==> src/rtl/uart_tx.sv <==
// Serial UART transmitter: 5-8 data bits, optional even parity, 1 or 2 stop bits, nine baud rates.
// Frame begins the cycle after acceptance; tx_ready is high only in IDLE, so a new byte waits until the frame ends.
module uart_tx #(
    parameter int CLK_FREQ = 100_000_000
) (
    input  logic       clk,
    input  logic       rst,
    input  logic       config_register_ready,
    input  logic [3:0] baud_rate,
    input  logic [1:0] data_size,
    input  logic       parity_bit,
    input  logic       stop_bits,
    input  logic [7:0] tx_data,
    input  logic       tx_valid,
    output logic       tx_ready,
    output logic       tx_serial,
    output logic       tx_busy,
    output logic       tx_done
);

    localparam logic [15:0] DIV_0 = 16'(CLK_FREQ / 9600);
    localparam logic [15:0] DIV_1 = 16'(CLK_FREQ / 19200);
    localparam logic [15:0] DIV_2 = 16'(CLK_FREQ / 38400);
    localparam logic [15:0] DIV_3 = 16'(CLK_FREQ / 57600);
    localparam logic [15:0] DIV_4 = 16'(CLK_FREQ / 115200);
    localparam logic [15:0] DIV_5 = 16'(CLK_FREQ / 230400);
    localparam logic [15:0] DIV_6 = 16'(CLK_FREQ / 460800);
    localparam logic [15:0] DIV_7 = 16'(CLK_FREQ / 921600);
    localparam logic [15:0] DIV_8 = 16'(CLK_FREQ / 1843200);

    typedef enum logic [2:0] {IDLE, START, DATA, PARITY, STOP} state_t;

    state_t      state, state_n;
    logic [15:0] cnt, cnt_n;
    logic [15:0] div_q, div_sel;
    logic [2:0]  bit_idx, bit_idx_n;
    logic [7:0]  data_q;
    logic [1:0]  size_q;
    logic        par_q;
    logic        stop_q;
    logic        accept;
    logic        bit_end;

    always_comb begin
        case (baud_rate)
            4'd1:    div_sel = DIV_1;
            4'd2:    div_sel = DIV_2;
            4'd3:    div_sel = DIV_3;
            4'd4:    div_sel = DIV_4;
            4'd5:    div_sel = DIV_5;
            4'd6:    div_sel = DIV_6;
            4'd7:    div_sel = DIV_7;
            4'd8:    div_sel = DIV_8;
            default: div_sel = DIV_0;
        endcase
    end

    // Gating with rst keeps a same-cycle reset ahead of any acceptance.
    assign tx_ready = (state == IDLE) && config_register_ready && !rst;
    assign accept   = tx_ready && tx_valid;
    assign bit_end  = (cnt == div_q - 16'd1);
    assign tx_busy  = (state != IDLE);

    always_ff @(posedge clk) begin
        if (rst) begin
            state   <= IDLE;
            cnt     <= '0;
            bit_idx <= '0;
            div_q   <= '0;
            data_q  <= '0;
            size_q  <= '0;
            par_q   <= 1'b0;
            stop_q  <= 1'b0;
        end else begin
            state   <= state_n;
            cnt     <= cnt_n;
            bit_idx <= bit_idx_n;
            if (accept) begin
                // Unused upper bits are cleared so parity is a plain XOR of data_q.
                data_q <= tx_data & (8'hFF >> (2'd3 - data_size));
                div_q  <= div_sel;
                size_q <= data_size;
                par_q  <= parity_bit;
                stop_q <= stop_bits;
            end
        end
    end

    always_comb begin
        state_n   = state;
        cnt_n     = cnt;
        bit_idx_n = bit_idx;
        tx_serial = 1'b1;
        tx_done   = 1'b0;
        case (state)
            IDLE: begin
                if (accept) begin
                    state_n   = START;
                    cnt_n     = '0;
                    bit_idx_n = '0;
                end
            end
            START: begin
                tx_serial = 1'b0;
                if (bit_end) begin
                    cnt_n   = '0;
                    state_n = DATA;
                end else begin
                    cnt_n = cnt + 16'd1;
                end
            end
            DATA: begin
                tx_serial = data_q[bit_idx];
                if (bit_end) begin
                    cnt_n = '0;
                    // Last data bit index is N-1 = 4 + data_size.
                    if (bit_idx == {1'b1, size_q}) begin
                        bit_idx_n = '0;
                        state_n   = par_q ? PARITY : STOP;
                    end else begin
                        bit_idx_n = bit_idx + 3'd1;
                    end
                end else begin
                    cnt_n = cnt + 16'd1;
                end
            end
            PARITY: begin
                tx_serial = ^data_q;
                if (bit_end) begin
                    cnt_n   = '0;
                    state_n = STOP;
                end else begin
                    cnt_n = cnt + 16'd1;
                end
            end
            STOP: begin
                tx_serial = 1'b1;
                if (bit_end) begin
                    cnt_n = '0;
                    if (bit_idx == {2'b00, stop_q}) begin
                        tx_done   = 1'b1;
                        bit_idx_n = '0;
                        state_n   = IDLE;
                    end else begin
                        bit_idx_n = bit_idx + 3'd1;
                    end
                end else begin
                    cnt_n = cnt + 16'd1;
                end
            end
            default: state_n = IDLE;
        endcase
    end

endmodule

==> config.mk <==
export PLATFORM = asap7
export DESIGN_NAME = uart_tx
export DESIGN_NICKNAME = d
export VERILOG_FILES = /design/src/rtl/uart_tx.sv
export SDC_FILE = /design/constraint.sdc
export NUM_CORES = 1
export LEC_CHECK = 0
export ABC_AREA = 1
export BUFFER_PORTS_ARGS = -buffer_cell BUFx4_ASAP7_75t_R
export CORE_ASPECT_RATIO = 1.25
export CORE_MARGIN = 1
export CORE_UTILIZATION = 55
export CORNER = BC
export CTS_CLUSTER_DIAMETER = 10
export DETAILED_ROUTE_END_ITERATION = 7
export PLACE_DENSITY_LB_ADDON = 0.1
export SYNTH_ARGS = -nofsm -noshare
export SYNTH_HDL_FRONTEND = slang
export SYNTH_SLANG_ARGS = --single-unit
==> constraint.sdc <==
# times in ps, capacitances in fF
create_clock -name clk -period 645 [get_ports clk]
set_clock_uncertainty 10 [all_clocks]
set_input_delay 64.5 -clock clk [delete_from_list [all_inputs] [get_ports clk]]
set_output_delay 64.5 -clock clk [all_outputs]
set_load 10 [all_outputs]
==> flow_metrics.env, run 1 <==
export IMPL_h_tree_depth=2
export IMPL_p_leak_uw=0.0360
export IMPL_peakVddDrop_mv=1.99
export IMPL_ys_ff_latch=48
export IMPL_cts_setup_buffers=0
export IMPL_cp_slowest_cell="DFFHQNx1"
export IMPL_relSlewSlack=0.455
export IMPL_numCtsBuffers=5
export IMPL_dr_pass1_iters=4
export IMPL_slew_viol_final=0
export IMPL_critical_path_max_fanout=7
export IMPL_drive_above_1_share=0.244
export IMPL_yosysWarningCount=2
export IMPL_crit_type="reg -> out"
export IMPL_dp_hpwl_um=767
export IMPL_area_growth_pct=8.36
export IMPL_start_util=0.563
export IMPL_cp_required_ps=571
export IMPL_ant_nets=0
export IMPL_min_path_cells=2
export IMPL_reg2reg_from="state[0]"
export IMPL_fmaxAchievable_ghz=2.56
export IMPL_core_um2=94.5
export IMPL_r2r_setup_slack_ps=257
export IMPL_grt_pass1_vias=3334
export IMPL_grt_use_total=0.0854
export IMPL_hold_ws_ps=27.9
export IMPL_setup_viol=0
export IMPL_boundaryPins=24
export IMPL_synth_commonest_cells="INVx1 (74), DFFHQNx1 (48), NAND2x1 (47)"
export IMPL_endpoint_kind="primary output"
export IMPL_drc=0
export IMPL_status="finished clean"
export IMPL_drv_cap=0
export IMPL_io_buffers=23
export IMPL_clk_latency_ps=44
export IMPL_cts_sinks=48
export IMPL_cts_tree="done"
export IMPL_nets=474
export IMPL_seq_area_frac_synth=0.263
export IMPL_final_cells=535
export IMPL_synth_avg_cell_area_um2=0.121
export IMPL_cp_arrival_ps=316
export IMPL_rows=40
export IMPL_grt_max_degree=22
export IMPL_routabilityCongestion=0.587
export IMPL_hold_violations=0
export IMPL_die_y_um=13.0
export IMPL_synthCells=438
export IMPL_synth_top_area_share=0.263
export IMPL_hold_class="in -> reg"
export IMPL_fillers=517
export IMPL_ys_types=34
export IMPL_grt_pass1_wl_um=1520
export IMPL_place_inst=527
export IMPL_routed_via_density=6.51
export IMPL_wirelength_um=916
export IMPL_utilization=0.610
export IMPL_hold_buffers=0
export IMPL_post_route_period_util=0.606
export IMPL_yosys_most_used_dff="DFFHQNx1"
export IMPL_clkSlewWorstSetupHoldPaths_ps=22
export IMPL_dr_total_vias=3485
export IMPL_netlist_top_cell_by_area="DFFHQNx1"
export IMPL_cp_cell_sequence="NAND2x2 > NOR2x2 > NAND3x1 > XOR2x1 > NOR2x1 > NAND2x1 > NOR2x1 > NAND2x2 > NOR2x2 > AND3x1 > BUFx4"
export IMPL_dieArea_um2=140
export IMPL_cpPeakStageDelay_ps=61
export IMPL_drt_iter0_drc=71
export IMPL_min_to="data_q[1]"
export IMPL_clock_root_buffer="BUFx4"
export IMPL_synth_nets=458
export IMPL_powerDensity_nw_per_um2=7840
export IMPL_syn_cell_area_um2=53.2
export IMPL_ctsResizeCount=0
export IMPL_grt_setup_unrepaired="false"
export IMPL_worst_pin_slew_ps=175
export IMPL_reg2reg_to="cnt[12]"
export IMPL_synth_async_reset_ratio=0
export IMPL_start_kind="register"
export IMPL_setup_tns_ps=0
export IMPL_ff2ff_path_depth=7
export IMPL_finalCriticalPeriod_ps=391
export IMPL_clk_path_buf_depth=2
export IMPL_synth_area_leaders="DFFHQNx1 (26%), XOR2x2 (7.8%), NAND2x1 (7.7%)"
export IMPL_hp_start="tx_data[1]"
export IMPL_diodes=0
export IMPL_wl_per_cell_um=1.71
export IMPL_power_uw=452
export IMPL_overflow=0
export IMPL_dieWidth_um=10.8
export IMPL_yosysMostFrequentCell="INVx1"
## cell usage in the layout (no fill, tap or decap), drive strengths merged
cell type,instances
INV,74
NOR2,58
NAND2,54
DFFHQN,48
BUF,31
XOR2,28
AND3,23
OAI21,22
AO21,20
NAND3,18
AOI21,15
AO32,15
AND2,10
OA21,10
XNOR2,6
NOR3,4
OA211,4
AO221,3
AO22,3
OR4,2
OAI22,2
AND4,1
AND5,1
AOI211,1
OR3,1
AOI221,1
## routing by layer
metal	vias up	wire, um	GRT usage	part of all wire
M1	1451	-	-	-
M7	-	0	0	0
M6	0	0	0	0
M4	14	57	0.0220	0.062
M2	1903	361	0.191	0.39
M3	117	484	0.187	0.53
M5	0	12	0.0129	0.013
## cell families (layout without fill, tap and decap cells)
group,count (synthesis),in the layout,share of synthesized area
xor+xnor,34,34,0.103
compound gates,96,96,0.203
flops,48,48,0.263
buf+inv,88,105,0.0867
simple gates,172,172,0.343
## flip-flops by register name (all words and copies together) (netlist names)
name,count
par_q,1
cnt,16
stop_q,1
div_q,14
state,3
bit_idx,3
size_q,2
data_q,8
## metrics by stage
step | setup WS (ps) | cell area (um^2)
after floorplan | 337 | 53.2
after global placement | 234 | 56.5
after detailed placement | 230 | 56.5
after CTS | 254 | 57.6
after global routing | 239 | 57.6
final | 254 | 57.6
## worst max path at each step
stage / start / endpoint / slack, ps / cells after the start
after floorplan: div_q[0] / tx_done / 337 / 10
after global placement: rst / cnt[12] / 234 / 8
after detailed placement: rst / cnt[12] / 230 / 8
after CTS: div_q[1] / tx_done / 254 / 12
after global routing: state[0] / cnt[12] / 239 / 7
final: div_q[1] / tx_done / 254 / 11
## critical path: cells and delay by family, from the launching register on
kind	cells	cell delay, ps
AND/OR/NAND/NOR	9	160
flip-flops	1	61
buffers and inverters	1	25
XOR/XNOR	1	22
## report_power, final
group          total [uW]  leakage [uW]  switching, uW  internal (uW)
Combinational         226        0.0272            139           87.0
Sequential            142       0.00788           14.8            128
Clock                82.6      0.000968           37.7           44.9
## cell type report
cell class / count / area [um^2] / share of cell area
clock buffer: 8 / 1.14 / 0.0197
inverter: 74 / 3.24 / 0.0562
multi-input combinational: 302 / 34.6 / 0.600
sequential: 48 / 14.0 / 0.243
tap: 80 / 2.33 / 0.0405
timing repair buffer: 23 / 2.35 / 0.0407
No activity file was read; power rests on OpenSTA's default activity.
==> run 2, diff against run 1 <==
==> constraint.sdc (replaced) <==
# times in ps, capacitances in fF
create_clock -name clk -period 350 [get_ports clk]
set_clock_uncertainty 10 [all_clocks]
set_input_delay 35 -clock clk [delete_from_list [all_inputs] [get_ports clk]]
set_output_delay 35 -clock clk [all_outputs]
set_load 10 [all_outputs]
==> run 2 against run 1 <==
  * Combinational power rose by 96%
  * Largest cell class unchanged
  * Final area increased by 4.8%
  * Clock power increased by 84%
  * Cell count up 5.4%
  * Highest routed layer unchanged
  * Critical path depth rose by 2
  * Die area stayed put
  * Register-to-register slack worse by 200 ps
==> flow_metrics.env, run 2 (same netlist as run 1, synthesis figures left out) <==
export IMPL_status="finished clean"
export IMPL_drive_above_1_share=0.302
export IMPL_grt_max_degree=22
export IMPL_dp_slack_ps=44.4
export IMPL_grt_use_total=0.0841
export IMPL_dp_hpwl_um=734
export IMPL_overflow=0
export IMPL_dieWidth_um=10.8
export IMPL_cp_required_ps=305
export IMPL_peakVddDrop_mv=5.18
export IMPL_crit_type="reg -> out"
export IMPL_routabilityCongestion=0.542
export IMPL_cts_sinks=48
export IMPL_wl_per_cell_um=1.63
export IMPL_cts_tree="done"
export IMPL_nets=503
export IMPL_drv_cap=0
export IMPL_wirelength_um=920
export IMPL_min_path_cells=3
export IMPL_clock_root_buffer="BUFx4"
export IMPL_cp_arrival_ps=294
export IMPL_clkSlewWorstSetupHoldPaths_ps=22
export IMPL_start_kind="register"
export IMPL_grt_pass1_vias=3366
export IMPL_reg2reg_to="cnt[1]"
export IMPL_setup_viol=0
export IMPL_h_tree_depth=2
export IMPL_slew_viol_final=0
export IMPL_clk_path_buf_depth=2
export IMPL_core_um2=94.5
export IMPL_dieArea_um2=140
export IMPL_endpoint_kind="primary output"
export IMPL_final_cell_mix="INVx1 (74), NAND2x1 (47), DFFHQNx1 (44)"
export IMPL_diodes=0
export IMPL_critical_path_max_fanout=5
export IMPL_dr_total_vias=3551
export IMPL_mostFrequentLayoutCell="INVx1"
export IMPL_reg2reg_from="div_q[0]"
export IMPL_io_buffers=23
export IMPL_boundaryPins=24
export IMPL_finalCriticalPeriod_ps=339
export IMPL_clk_latency_ps=45
export IMPL_ant_nets=0
export IMPL_p_leak_uw=0.0392
export IMPL_post_route_period_util=0.969
export IMPL_fmaxAchievable_ghz=2.95
export IMPL_rows=40
export IMPL_hold_class="in -> reg"
export IMPL_hold_violations=0
export IMPL_fin_area_um2=60.4
export IMPL_largest_register_ffs=16
export IMPL_routed_via_density=6.30
export IMPL_numCtsBuffers=5
export IMPL_drc=0
export IMPL_start_util=0.563
export IMPL_powerDensity_nw_per_um2=14200
export IMPL_die_y_um=13.0
export IMPL_power_uw=856
export IMPL_ff2ff_path_depth=15
export IMPL_largest_register="cnt"
export IMPL_min_to="div_q[7]"
export IMPL_grt_pass1_wl_um=1500
export IMPL_area_growth_pct=13.6
export IMPL_dr_pass1_iters=3
export IMPL_worst_pin_slew_ps=93.3
export IMPL_relSlewSlack=0.708
export IMPL_dpl_cell_area_um2=56.9
export IMPL_hp_start="baud_rate[2]"
export IMPL_reg_top3="cnt: 16 flops, div_q: 14 flops, data_q: 8 flops"
export IMPL_drt_iter0_drc=47
export IMPL_r2r_setup_slack_ps=59
export IMPL_layout_setup_ws_ps=10.7
[run 2: cell count changes in the layout (fill, tap and decap cells not counted), sizes merged]
cell and change:
BUF +28, INV +1
[run 2: worst max-delay path, cell delays in order, from the launching register on]
cell	delay (ps)
DFFHQNx2	54
NAND2x2	24
NOR2x2	17
BUFx6f	17
NAND2x1	10
NAND3x1	9
NAND2x1	14
NOR2x1	13
NAND2x1	10
NOR2x1	12
NAND2x2	15
NOR2x2	12
AND3x1	13
BUFx4	25
[run 2: timing repair]
item                                    in CTS  in global routing
hold buffers                                11                  1
hold endpoints to repair                    16                  1
pin swaps                                    0                  1
resized for setup                            2                  4
endpoints found under the setup margin       1                  1
setup buffers                                0                 13
[run 2: how the worst max path moves through the flow]
stage          slack (ps)      from      end  cells after the start
3_3_place_gp           47  div_q[1]  tx_done                     11
3_5_place_dp           44  div_q[1]  tx_done                     11
2_1_floorplan          69  div_q[0]  cnt[10]                     14
4_1_cts               0.2  div_q[1]  tx_done                     11
6_report               11  div_q[0]  tx_done                     13
5_1_grt                -1  div_q[0]  tx_done                     13
[run 2: where the power goes]
| group | internal, uW | total, uW | leakage [uW] | switching [uW] |
|---|---|---|---|---|
| Sequential | 236 | 261 | 0.00806 | 25.7 |
| Combinational | 180 | 443 | 0.0301 | 263 |
| Clock | 78.4 | 152 | 0.000962 | 73.2 |
[run 2: area by class of cell]
class | count | area [um^2]
sequential | 48 | 14.1
fill | 544 | 34.1
clock inverter | 1 | 0.102
inverter | 74 | 3.24
multi-input combinational | 302 | 34.8
timing repair buffer | 52 | 4.83
tap | 80 | 2.33
clock buffer | 7 | 1.02
[run 2: routing by layer]
layer	wire, um	GRT usage	part of all wire	up-vias
M1	-	-	-	1505
M2	381	0.193	0.41	1922
M3	469	0.174	0.51	108
M4	51	0.0234	0.055	16
M5	17	0.0192	0.018	0
M6	0	0	0	0
M7	0	0	0	-
[run 2: stage by stage]
stage | cells | hold WS, ps | TNS (ps) | util
2_1_floorplan | 438 | 29.4 | 0 | -
3_3_place_gp | 531 | 30.7 | 0 | 0.602
3_5_place_dp | 531 | 30.9 | 0 | 0.602
4_1_cts | 550 | 0.0223 | 0 | 0.623
5_1_grt | 564 | 2.73 | -1.12 | 0.639
6_report | 564 | 4.40 | 0 | 0.639
==> run 3, diff against run 2 <==
--- a/config.mk
+++ b/config.mk
@@ -5,7 +5,6 @@
 export SDC_FILE = /design/constraint.sdc
 export NUM_CORES = 1
 export LEC_CHECK = 0
-export ABC_AREA = 1
 export BUFFER_PORTS_ARGS = -buffer_cell BUFx4_ASAP7_75t_R
 export CORE_ASPECT_RATIO = 1.25
 export CORE_MARGIN = 1
==> run 3 against run 2 <==
  * Combinational power is 24% lower
  * Sequential share of layout area is 4.8 points higher
  * Synthesized area down 14%
  * Non-clock buffer count fell by 19
  * Hold slack gained 1.6 ps
  * Fmax is 0.29% lower
  * Cell count decreased by 20%
  * Register-to-register slack got worse by 6 ps
  * Largest power group unchanged
  * Worst setup slack worse by 0.99 ps
==> flow_metrics.env, run 3 <==
export IMPL_clk_latency_ps=42
export IMPL_drt_iter0_drc=32
export IMPL_final_cell_mix="DFFHQNx1 (45), INVx1 (33), NAND2x1 (29)"
export IMPL_drv_cap=0
export IMPL_wirelength_um=811
export IMPL_syn_cell_area_um2=45.6
export IMPL_reg2reg_to="cnt[5]"
export IMPL_hold_class="in -> reg"
export IMPL_area_growth_pct=9.56
export IMPL_die_y_um=12.2
export IMPL_numCtsBuffers=5
export IMPL_pwr_share_seq=0.377
export IMPL_grt_pass1_wl_um=1340
export IMPL_reg_top3="cnt: 16 flops, div_q: 14 flops, data_q: 8 flops"
export IMPL_critical_path_max_fanout=7
export IMPL_start_kind="register"
export IMPL_routed_via_density=6.80
export IMPL_setup_viol=0
export IMPL_ff2ff_path_depth=8
export IMPL_synth_nets=378
export IMPL_synth_area_leaders="DFFHQNx1 (31%), XNOR2x2 (7.4%), NAND2x1 (5.6%)"
export IMPL_dp_hpwl_um=634
export IMPL_min_path_cells=2
export IMPL_boundaryPins=24
export IMPL_crit_type="reg -> out"
export IMPL_powerDensity_nw_per_um2=14000
export IMPL_slew_viol_final=0
export IMPL_yosysWarningCount=2
export IMPL_ys_ff_latch=48
export IMPL_dr_pass1_iters=4
export IMPL_grt_max_degree=23
export IMPL_clock_root_buffer="BUFx2"
export IMPL_finalCriticalPeriod_ps=340
export IMPL_ant_nets=0
export IMPL_dr_total_vias=3087
export IMPL_power_net_switching_uw=249
export IMPL_grt_pass1_vias=3008
export IMPL_hold_violations=0
export IMPL_largest_register_ffs=16
export IMPL_fmaxAchievable_ghz=2.94
export IMPL_io_buffers=23
export IMPL_ys_types=36
export IMPL_routabilityCongestion=0.551
export IMPL_min_to="data_q[0]"
export IMPL_setup_tns_ps=0
export IMPL_p_leak_uw=0.0334
export IMPL_netlist_top_cell_by_area="DFFHQNx1"
export IMPL_largest_register="cnt"
export IMPL_synth_commonest_cells="DFFHQNx1 (48), INVx1 (33), NAND2x1 (29)"
export IMPL_h_tree_depth=2
export IMPL_status="finished clean"
export IMPL_overflow=0
export IMPL_grt_use_total=0.0845
export IMPL_cts_sinks=48
export IMPL_clkSlewWorstSetupHoldPaths_ps=31
export IMPL_mostFrequentLayoutCell="DFFHQNx1"
export IMPL_synth_async_reset_ratio=0
export IMPL_p_clk_frac=0.142
export IMPL_diodes=0
export IMPL_rows=37
export IMPL_dieWidth_um=10.1
export IMPL_worst_pin_slew_ps=82.7
export IMPL_drive_above_1_share=0.389
export IMPL_yosysMostFrequentCell="DFFHQNx1"
export IMPL_combPwrFrac=0.481
export IMPL_grt_setup_unrepaired="false"
export IMPL_dpl_cell_area_um2=49.0
export IMPL_core_um2=80.9
export IMPL_fillers=493
export IMPL_reg2reg_from="div_q[5]"
export IMPL_internal_power_uw=450
export IMPL_yosys_most_used_dff="DFFHQNx1"
export IMPL_endpoint_kind="primary output"
export IMPL_hp_start="tx_data[0]"
export IMPL_wl_per_cell_um=1.79
export IMPL_cp_arrival_ps=295
export IMPL_clk_path_buf_depth=2
export IMPL_sw_frac_of_total=0.356
export IMPL_nets=399
export IMPL_start_util=0.564
export IMPL_relSlewSlack=0.741
export IMPL_post_route_period_util=0.972
export IMPL_synth_top_area_share=0.307
export IMPL_cts_tree="done"
export IMPL_fin_area_um2=50.0
export IMPL_dieArea_um2=124
export IMPL_drc=0
export IMPL_seq_area_frac_synth=0.307
export IMPL_peakVddDrop_mv=3.55
export IMPL_cp_required_ps=305
export IMPL_synth_avg_cell_area_um2=0.127
export IMPL_synthCells=358
export IMPL_r2r_setup_slack_ps=53
==> run 3: cell count changes after synthesis, moves of 12 or more <==
cell,delta
INVx1,-41
AO32x1,-12
AND4x1,+14
NOR2x1,-31
XNOR2x2,+16
NAND3x1,-15
OA211x2,+15
OR3x1,+14
NAND2x1,-18
XOR2x2,-12
NOR2x2,-16
==> run 3: power by group through the flow <==
stage	clock network [uW]	logic [uW]	registers, uW
2_1_floorplan	0	305	265
3_3_place_gp	0	327	272
3_5_place_dp	0	330	272
4_1_cts	99.2	330	264
5_1_grt	106	349	266
6_report	99.1	336	264
==> run 3: per-layer routing <==
metal	up-vias	wire length [um]	global-route usage
M1	1289	-	-
M2	1694	297	0.167
M3	77	461	0.196
M4	27	29	0.0174
M5	0	23	0.0250
M6	0	0	0
M7	-	0	0
==> run 3: cell type report <==
class | count | area [um^2] | area share
multi-input combinational | 258 | 28.5 | 0.570
sequential | 48 | 14.0 | 0.281
timing repair buffer | 33 | 3.22 | 0.0645
tap | 74 | 2.16 | 0.0432
inverter | 33 | 1.44 | 0.0289
clock buffer | 8 | 0.627 | 0.0125
==> run 3: stage by stage <==
stage          utilization  std cells  setup WS (ps)  hold slack (ps)  total power [uW]
2_1_floorplan            -        358           62.4             31.6               570
3_3_place_gp         0.606        443           42.3             33.5               599
3_5_place_dp         0.606        443           38.7             34.4               602
4_1_cts              0.614        451           4.14             5.51               693
5_1_grt              0.617        454           1.06             2.91               721
6_report             0.617        454           9.69             6.03               699
==> run 3: cell families (layout without fill, tap and decap cells) <==
kind of cell / Yosys count / count (layout) / synth area share
flip-flops: 48 / 48 / 0.307
AO/OA/AOI/OAI: 77 / 77 / 0.189
XOR/XNOR: 36 / 36 / 0.127
buffers and inverters: 52 / 74 / 0.0691
AND/OR/NAND/NOR: 145 / 145 / 0.309
==> run 3: critical path, stage by stage, from the launching register on <==
cell	delay, ps
DFFHQNx1	59
AND4x1	37
AND4x1	28
XNOR2x1	17
AND4x1	28
AND5x2	37
AND3x1	21
BUFx4	25
==> run 3: worst max-delay path by stage <==
stage                         from      end  slack [ps]  cells past startpoint
after floorplan           div_q[1]  tx_done          62                      7
after global placement    div_q[0]   cnt[5]          42                      8
after detailed placement  div_q[0]   cnt[5]          39                      8
after CTS                 div_q[0]  tx_done           4                      7
after global routing      div_q[5]  tx_done           1                      7
final                     div_q[5]  tx_done          10                      7
==> run 3: repair_timing <==
action                                  in CTS  in global routing
endpoints found under the setup margin       1                  1
hold endpoints to repair                     0                  0
pin swaps                                    0                  1
hold buffers                                 0                  0
resized for setup                            1                  3
setup buffers                                0                  3
